## src/rtl/led_matrix_pkg.sv

```systemverilog
// Shared definitions for the HUB75 LED matrix scan controller.
// Contents:
//   scan_state_t  - scan sequencer states
//   DEF_COLS/ROWS - default panel geometry
//   addr_w()      - address width for a count, never narrower than 1 bit
package led_matrix_pkg;

   typedef enum logic [2:0] {
      S_IDLE,
      S_SHIFT,
      S_TAIL,
      S_WAIT,
      S_LATCH
   } scan_state_t;

   localparam int DEF_COLS = 64;
   localparam int DEF_ROWS = 16;

   function automatic int addr_w(input int n);
      return (n > 1) ? $clog2(n) : 1;
   endfunction

endpackage

```

## src/rtl/led_matrix_oe_timer.sv

```systemverilog
// Row display-time counter for the LED matrix scan controller.
// Ports:
//   clk, rst  - clock, asynchronous active-high reset
//   load_i    - load value_i into the counter (LATCH cycle)
//   value_i   - on-time in cycles
//   oe_n_o    - registered output enable, low while the count is nonzero
//   le1_o     - count is 0 or 1, i.e. display ends by the next cycle
module led_matrix_oe_timer #(
   parameter int W = 10
) (
   input  logic         clk,
   input  logic         rst,
   input  logic         load_i,
   input  logic [W-1:0] value_i,
   output logic         oe_n_o,
   output logic         le1_o
);

   logic [W-1:0] cnt_q, cnt_d;
   logic         oe_n_q;

   always_comb begin
      cnt_d = cnt_q;
      if (load_i) begin
         cnt_d = value_i;
      end else if (cnt_q != '0) begin
         cnt_d = cnt_q - 1'b1;
      end
   end

   // oe_n is registered from the next count so it tracks cnt_q exactly.
   always_ff @(posedge clk or posedge rst) begin
      if (rst) begin
         cnt_q  <= '0;
         oe_n_q <= 1'b1;
      end else begin
         cnt_q  <= cnt_d;
         oe_n_q <= (cnt_d == '0);
      end
   end

   assign oe_n_o = oe_n_q;
   assign le1_o  = (cnt_q <= W'(1));

endmodule

```

## src/rtl/led_matrix_scan_ctrl.sv

```systemverilog
// Scan sequencer for a HUB75-style LED matrix.
// Shifts one row of COLS pixels (two cycles per column), latches it, and
// lets the OE timer display it while the next row is shifted in.
// Ports:
//   clk, rst    - clock, asynchronous active-high reset
//   enable      - run the scan (sampled in IDLE and at LATCH)
//   brightness  - OE-active cycles per row (sampled at LATCH)
//   pix_addr    - {row, col} frame-buffer read address (1-cycle latency buffer)
//   mat_clk     - panel shift clock
//   mat_lat     - panel latch pulse
//   mat_oe_n    - panel output enable, active low
//   mat_addr    - displayed row address
//   frame_sync  - one pulse per fully scanned sub-frame
//   active      - high whenever not in IDLE
module led_matrix_scan_ctrl
   import led_matrix_pkg::*;
#(
   parameter int COLS     = DEF_COLS,
   parameter int ROWS     = DEF_ROWS,
   parameter int BRIGHT_W = 10
) (
   input  logic                                  clk,
   input  logic                                  rst,
   input  logic                                  enable,
   input  logic [BRIGHT_W-1:0]                   brightness,
   output logic [addr_w(ROWS)+addr_w(COLS)-1:0]  pix_addr,
   output logic                                  mat_clk,
   output logic                                  mat_lat,
   output logic                                  mat_oe_n,
   output logic [addr_w(ROWS)-1:0]               mat_addr,
   output logic                                  frame_sync,
   output logic                                  active
);

   localparam int CW = addr_w(COLS);
   localparam int RW = addr_w(ROWS);

   scan_state_t     state_q, state_d;
   logic [CW-1:0]   col_q, col_d;
   logic            phase_q, phase_d;
   logic [RW-1:0]   row_q, row_d;
   logic [RW+CW-1:0] pix_addr_q, pix_addr_d;
   logic            mat_clk_q, mat_clk_d;
   logic            mat_lat_q, mat_lat_d;
   logic [RW-1:0]   mat_addr_q, mat_addr_d;
   logic            frame_sync_q, frame_sync_d;
   logic            active_q, active_d;
   logic            go_latch, start_shift;
   logic            oe_le1;

   led_matrix_oe_timer #(.W(BRIGHT_W)) u_oe_timer (
      .clk     (clk),
      .rst     (rst),
      .load_i  (state_q == S_LATCH),
      .value_i (brightness),
      .oe_n_o  (mat_oe_n),
      .le1_o   (oe_le1)
   );

   // Outputs are computed for the state being entered, so each registered
   // output lines up with the state it belongs to.
   always_comb begin
      state_d      = state_q;
      col_d        = col_q;
      phase_d      = phase_q;
      row_d        = row_q;
      pix_addr_d   = pix_addr_q;
      mat_clk_d    = 1'b0;
      mat_lat_d    = 1'b0;
      mat_addr_d   = mat_addr_q;
      frame_sync_d = 1'b0;
      go_latch     = 1'b0;
      start_shift  = 1'b0;

      case (state_q)
         S_IDLE: begin
            start_shift = enable;
         end
         S_SHIFT: begin
            if (!phase_q) begin
               phase_d = 1'b1;
            end else if (col_q == CW'(COLS - 1)) begin
               // TAIL supplies the rising edge for the last column.
               state_d   = S_TAIL;
               phase_d   = 1'b0;
               mat_clk_d = 1'b1;
            end else begin
               // Rising edge here clocks in the previous column's data.
               col_d      = col_q + 1'b1;
               phase_d    = 1'b0;
               pix_addr_d = {row_q, col_q + CW'(1)};
               mat_clk_d  = 1'b1;
            end
         end
         S_TAIL: begin
            if (oe_le1) go_latch = 1'b1;
            else        state_d  = S_WAIT;
         end
         S_WAIT: begin
            go_latch = oe_le1;
         end
         S_LATCH: begin
            row_d = (row_q == RW'(ROWS - 1)) ? '0 : row_q + 1'b1;
            if (enable) start_shift = 1'b1;
            else        state_d     = S_IDLE;
         end
         default: begin
            state_d = S_IDLE;
         end
      endcase

      if (go_latch) begin
         state_d      = S_LATCH;
         mat_lat_d    = 1'b1;
         mat_addr_d   = row_q;
         frame_sync_d = (row_q == RW'(ROWS - 1));
      end

      if (start_shift) begin
         state_d    = S_SHIFT;
         col_d      = '0;
         phase_d    = 1'b0;
         pix_addr_d = {row_d, CW'(0)};
      end

      active_d = (state_d != S_IDLE);
   end

   always_ff @(posedge clk or posedge rst) begin
      if (rst) begin
         state_q      <= S_IDLE;
         col_q        <= '0;
         phase_q      <= 1'b0;
         row_q        <= '0;
         pix_addr_q   <= '0;
         mat_clk_q    <= 1'b0;
         mat_lat_q    <= 1'b0;
         mat_addr_q   <= '0;
         frame_sync_q <= 1'b0;
         active_q     <= 1'b0;
      end else begin
         state_q      <= state_d;
         col_q        <= col_d;
         phase_q      <= phase_d;
         row_q        <= row_d;
         pix_addr_q   <= pix_addr_d;
         mat_clk_q    <= mat_clk_d;
         mat_lat_q    <= mat_lat_d;
         mat_addr_q   <= mat_addr_d;
         frame_sync_q <= frame_sync_d;
         active_q     <= active_d;
      end
   end

   assign pix_addr   = pix_addr_q;
   assign mat_clk    = mat_clk_q;
   assign mat_lat    = mat_lat_q;
   assign mat_addr   = mat_addr_q;
   assign frame_sync = frame_sync_q;
   assign active     = active_q;

endmodule

```

## config.mk

```make
export PLATFORM = asap7
export DESIGN_NAME = led_matrix_scan_ctrl
export DESIGN_NICKNAME = d
export VERILOG_FILES = /design/src/rtl/led_matrix_pkg.sv /design/src/rtl/led_matrix_oe_timer.sv /design/src/rtl/led_matrix_scan_ctrl.sv
export SDC_FILE = /design/constraint.sdc
export NUM_CORES = 1
export LEC_CHECK = 0
export BUFFER_PORTS_ARGS = -buffer_cell BUFx2_ASAP7_75t_R
export CORE_UTILIZATION = 50
export CORNER = BC
export DETAILED_ROUTE_END_ITERATION = 8
export GPL_TIMING_DRIVEN = 0
export MAX_ROUTING_LAYER = M5
export PLACE_DENSITY = 0.73
export SYNTH_ARGS = -nofsm -noshare
export SYNTH_HDL_FRONTEND = slang
export SYNTH_HIERARCHICAL = 1
export SYNTH_MINIMUM_KEEP_SIZE = 0
export SYNTH_SLANG_ARGS = --single-unit
```

## constraint.sdc

```tcl
# times in ps, capacitances in fF
create_clock -name clk -period 240 [get_ports clk]
set_input_delay 24 -clock clk [delete_from_list [all_inputs] [get_ports clk]]
set_output_delay 24 -clock clk [all_outputs]
set_load 1 [all_outputs]
```

==> results of run 1 <==
[metrics by stage]
stage | total power, mW | worst slack, ps | area [um^2] | hold WS (ps) | instances
floorplan | 0.607 | 32.8 | 30.3 | 24.0 | 229
global placement | 0.659 | 19.6 | 34.1 | 39.2 | 314
detailed placement | 0.661 | 17.8 | 34.1 | 39.2 | 314
CTS | 0.808 | 11.6 | 35.6 | 5.42 | 332
global route | 0.833 | 1.58 | 35.6 | 4.93 | 332
finish | 0.803 | 10.7 | 35.6 | 6.53 | 332
[report_power, final]
part	internal [mW]	switching, mW	leakage (nW)
sequential	0.243	0.0644	3.87
combinational	0.208	0.145	14.0
clock	0.0614	0.0817	0.560
[cell type report]
type | instances | area (um^2) | share of cell area (%)
inverter | 36 | 1.74 | 4.87
clock buffer | 6 | 0.598 | 1.68
multi-input combinational | 115 | 12.7 | 35.6
sequential | 36 | 13.6 | 38.3
timing repair buffer | 41 | 2.99 | 8.39
buffer | 6 | 0.656 | 1.84
tap | 54 | 1.57 | 4.42
tie | 36 | 1.57 | 4.42
clock inverter | 2 | 0.160 | 0.450
[layer usage]
metal / up-vias / part of all wire [%]
M5: 0 / 3.8
M6: 0 / 0
M1: 785 / -
M4: 22 / 8.7
M3: 106 / 46
M7: - / 0
M2: 1074 / 41
[timing repair]
action	4_1_cts	5_1_grt
endpoints found under the hold margin	19	0
setup buffers	0	0
hold buffers	10	0
[kinds of logic (layout without fill, tap and decap cells)]
group | count (synthesis) | in the layout | share of synthesized area (%)
buffers and inverters | 42 | 91 | 8.30
flip-flops | 36 | 36 | 47.3
AO/OA/AOI/OAI | 39 | 39 | 15.6
XOR/XNOR | 11 | 11 | 6.12
other | 2 | 36 | 0.303
AND/OR/NAND/NOR | 65 | 65 | 22.4
[tightest hold or removal path, stage by stage]
cell and delay (ps):
BUFx2 10, BUFx2 13, AO32x1 13
[sequential cells by signal (all words and copies together), names as in the netlist]
| signal | cells |
|---|---|
| state_q | 2 |
| u_oe_timer/cnt_q | 10 |
| row_q | 4 |
| phase_q | 1 |
| mat_addr | 4 |
| frame_sync | 1 |
| mat_clk | 1 |
| u_oe_timer/oe_n_o | 1 |
| mat_lat | 1 |
| active | 1 |
| col_q | 5 |
| pix_addr | 5 |
[cell usage after synthesis, types with 3 or more instances]
master / instances / area share [%]
DFFASRHQNx1: 36 / 47
INVx1: 33 / 5.0
AO21x1: 13 / 3.9
AND3x1: 11 / 3.3
XNOR2x2: 11 / 6.1
NAND2x1: 8 / 2.4
AND2x2: 7 / 2.1
OA21x2: 7 / 2.5
OR3x1: 7 / 2.1
OR3x2: 7 / 2.5
NOR2x1: 5 / 1.5
AO221x2: 4 / 2.2
AO22x1: 4 / 1.8
OR2x2: 4 / 1.2
AND4x1: 3 / 1.1
BUFx2: 3 / 0.76
BUFx6f: 3 / 1.5
OR5x1: 3 / 1.2
[worst paths after layout]
path | endpoint | from | cells past startpoint | slack, ps
min | u_oe_timer/cnt_q[6] | brightness[6] | 3 | 7
min in group asynchronous | u_oe_timer/cnt_q[3] | rst | 3 | 10
max in group asynchronous | mat_addr[1] | rst | 3 | 179
min reg2reg | pix_addr[5] | pix_addr[5] | 1 | 42
max | u_oe_timer/oe_n_o | state_q[1] | 8 | 11
max reg2reg | u_oe_timer/oe_n_o | state_q[1] | 8 | 11
[placed cells by master (no fill, tap or decap), types with 2 or more instances in the layout]
cell type and count:
DFFASRHQNx1 36, INVx1 33, NAND3x1 2, OR3x2 7, OR3x1 7, NAND2x1 8
OR2x2 4, AND3x2 2, OA211x2 2, OAI21x1 2, AOI211x1 2, AO21x1 13
OR4x1 2, BUFx2 49, BUFx6f 3, AND2x2 7, TIEHIx1 36, AND3x1 11
INVx6 2, OR5x1 3, OA21x2 7, AO22x1 4, XNOR2x2 11, NOR2x1 5
AO221x2 4, AND4x1 3
==> flow_summary.ini, run 1 <==
[sta]
rsz0062_at_grt = no
setup-violations-final = 0
fmax_mhz = 4360
slew_violations = 0
worstMarginPinSlew_ps = 155
tns_ps = 0
max_slew_margin_pct = 51.5
fin_skew_ps = 3.40
fin_crit_sh_pct = 95.6
final.min_clock_period_ps = 229
hold_violations = 0

[grt]
top_usage_layer = M2
grt_overflow = 0
grt_usage_pct = 9.53
grt_pass1_wl_um = 827
grtUsagem3_pct = 13.9
use_m4_pct = 2.37
m2_usage_pct = 17.0
grt_max_degree = 26
first_global_vias = 1881

[routing]
drt-m2-wl_um = 206
dr_wl_m3_um = 232
vias = 1987
routed_wl_um = 503
avgViaCountPerCell = 5.98
route.m4.wl_um = 44
wl_per_cell_um = 1.52
drt_iter0_drc = 53
final_antenna_net_count = 0
drc = 0
firstDrtPassIters = 3

[place]
gp_congestion = 0.534
dpl.hpwl_um = 368
io_buffers = 31

[layout]
drive_gt1_share_pct = 38.5
area_delta_synth_final_pct = 23.6
fillers = 339
final_util_pct = 64.7
nets = 290
num_antenna_cells = 0

[worst_setup_path]
worst_path_largest_cell_delay_ps = 60
worstPathRequired_ps = 265
cp_max_fo = 10
path_cells = NAND2x2 > NOR2x1 > BUFx2 > INVx1 > BUFx6f > OR3x2 > AO222x2 > AOI211x1
startpoint_type = flop
cp_top_family = flip-flops
slowest_stage = DFFASRHQNx1
cp-end-kind = flop
path_class = reg -> reg
arrival_ps = 255
cp_num_buf_inv = 3

[floorplanning]
io_pins = 32
die_area_um2 = 92.0
initial_core_util_pct = 52.3
rows = 27
die_h_um = 9.59
core_um2 = 55.1
die_x_um = 9.59

[clock_tree]
cts_resized = 0
h-tree-depth = 2
cts_buffers = 5
clk_pin_slew_worst_paths_ps = 27
cts_tree = built
clk_path_buf_depth = 2
root_buffer = BUFx2
cts_sinks = 36
clk_latency_ps = 39

[logic_synthesis]
ys_seq_area_share_pct = 47.3
syn_area_per_cell_um2 = 0.148
ys.flop_type = DFFASRHQNx1
ys_types = 36
yosys_warnings = 33
async_flop_share_pct = 100
ys_ff_latch = 36
synth_cells = 195
synthesis.area_um2 = 28.8

[pwr]
peakVddDrop_mv = 4.79
p_leak_nw = 18.4
power_density_nw_per_um2 = 22500

[status]
status = finished, final reports clean

[worst_hold_path]
hold_path.class = in -> reg

[flow_run]
drv_cap = 0
Note: power is estimated with default switching activity, not from simulation.
==> run 2, diff against run 1 <==
==> constraint.sdc (replaced) <==
# times in ps, capacitances in fF
create_clock -name clk -period 240 [get_ports clk]
set_input_delay 12 -clock clk [delete_from_list [all_inputs] [get_ports clk]]
set_output_delay 12 -clock clk [all_outputs]
set_load 1 [all_outputs]
==> flow_summary.ini, run 2 (same netlist as run 1, synthesis figures left out) <==
[grt]
grtUsagem3_pct = 14.5
grt_usage_pct = 9.82
use_m4_pct = 2.37
first_global_vias = 1925
m2_usage_pct = 17.3
top_usage_layer = M2
grt_max_degree = 26
grt_pass1_wl_um = 848
grt_overflow = 0

[pwr]
fin_total_pwr_mw = 0.809
switchingPower_mw = 0.295
internal-power_mw = 0.514
p_leak_nw = 18.9
switching_share_pct = 36.4
pwr-share-comb_pct = 44.1
p_clk_share_pct = 17.9
power_frac_seq_pct = 38.0
peakVddDrop_mv = 4.93
power_density_nw_per_um2 = 22300

[floorplanning]
rows = 27
die_area_um2 = 92.0
die_h_um = 9.59
core_um2 = 55.1
die_x_um = 9.59
io_pins = 32
initial_core_util_pct = 52.3

[sta]
worstMarginPinSlew_ps = 155
rsz0062_at_grt = no
slew_violations = 0
hold_violations = 0
final.min_clock_period_ps = 230
hold_slack_ps = 5.26
tns_ps = 0
max_slew_margin_pct = 51.5
fin_crit_sh_pct = 95.9
fin_skew_ps = 3.41
fin_ws_ps = 9.85
setup-violations-final = 0
fmax_mhz = 4350

[clock_tree]
h-tree-depth = 2
cts_setup_buffers = 0
clk_path_buf_depth = 2
cts_tree = built
cts_buffers = 5
root_buffer = BUFx2
clk_latency_ps = 39
clk_pin_slew_worst_paths_ps = 28
cts_sinks = 36

[layout]
layout_commonest_cell = BUFx2
fin_area_um2 = 36.4
num_antenna_cells = 0
area_delta_synth_final_pct = 26.1
drive_gt1_share_pct = 40.6
layout_common_cells = BUFx2 (59), DFFASRHQNx1 (36), TIEHIx1 (36)
fillers = 338
regMostFlops = u_oe_timer/cnt_q
largest_reg_flops = 10
nets = 300

[routing]
wl_per_cell_um = 1.52
drc = 0
firstDrtPassIters = 2
avgViaCountPerCell = 6.00
vias = 2051
routed_wl_um = 521
drt_iter0_drc = 31
final_antenna_net_count = 0

[worst_setup_path]
path_cells = NAND2x2 > NOR2x1 > BUFx2 > INVx1 > BUFx6f > OR3x2 > AO222x2 > AOI211x1
startpoint_type = flop
path_class = reg -> reg
cp_num_buf_inv = 3
cp_top_family = flip-flops
cp_max_fo = 10
slowest_stage = DFFASRHQNx1
arrival_ps = 256
worstPathRequired_ps = 266
cp-end-kind = flop
worst_path_largest_cell_delay_ps = 60

[place]
dpl_cell_area_um2 = 34.1
dpl.hpwl_um = 368
gp_congestion = 0.534
io_buffers = 31
pre_cts_ws_ps = 17.8

[status]
status = finished, final reports clean

[flow_run]
drv_cap = 0

[worst_hold_path]
hold_path.class = in -> reg
[run 2: power groups by stage]
stage | clock network, mW | registers (mW) | logic, mW
finish | 0.145 | 0.308 | 0.357
global route | 0.153 | 0.312 | 0.373
CTS | 0.147 | 0.307 | 0.358
detailed placement | 0 | 0.313 | 0.348
global placement | 0 | 0.312 | 0.348
floorplan | 0 | 0.304 | 0.302
[run 2: what timing repair did]
action,4_1_cts,5_1_grt
endpoints found under the hold margin,21,0
hold buffers,20,0
gates resized for setup,0,0
[run 2: final timing paths]
path / depth (start not counted) / slack (ps) / from / to
worst max-delay path: 8 / 10 / state_q[1] / u_oe_timer/oe_n_o
worst min-delay path: 4 / 5 / brightness[1] / u_oe_timer/cnt_q[1]
worst max register to register: 8 / 10 / state_q[1] / u_oe_timer/oe_n_o
worst min register to register: 1 / 42 / pix_addr[5] / pix_addr[5]
max in group asynchronous: 4 / 192 / rst / u_oe_timer/oe_n_o
min in group asynchronous: 4 / 10 / rst / u_oe_timer/cnt_q[3]
[run 2: metal layers]
layer / vias up / wire length [um] / part of all wire (%)
M7: - / 0 / 0
M6: 0 / 0 / 0
M5: 0 / 23 / 4.4
M4: 22 / 39 / 7.5
M3: 99 / 246 / 47
M2: 1125 / 211 / 40
M1: 805 / - / -
[run 2: worst min-delay path: cells and delay by family]
family,cells,cell delay [ps]
simple gates,1,12
buf+inv,1,10
compound gates,2,24
[run 2: cell type report]
type,count,area (um^2),share of cell area [%]
Sequential cell,36,13.6,37.5
Multi-Input combinational cell,115,12.7,34.9
Timing Repair Buffer,51,3.72,10.2
Inverter,36,1.74,4.77
Tap cell,54,1.57,4.33
Tie cell,36,1.57,4.33
Buffer,6,0.656,1.80
Clock buffer,6,0.598,1.64
Clock inverter,2,0.160,0.441
[run 2: stage by stage]
step	utilization, %	std cells
6_report	66.0	342
5_1_grt	66.0	342
4_1_cts	66.0	342
3_5_place_dp	62.0	314
3_3_place_gp	62.0	314
2_1_floorplan	-	229
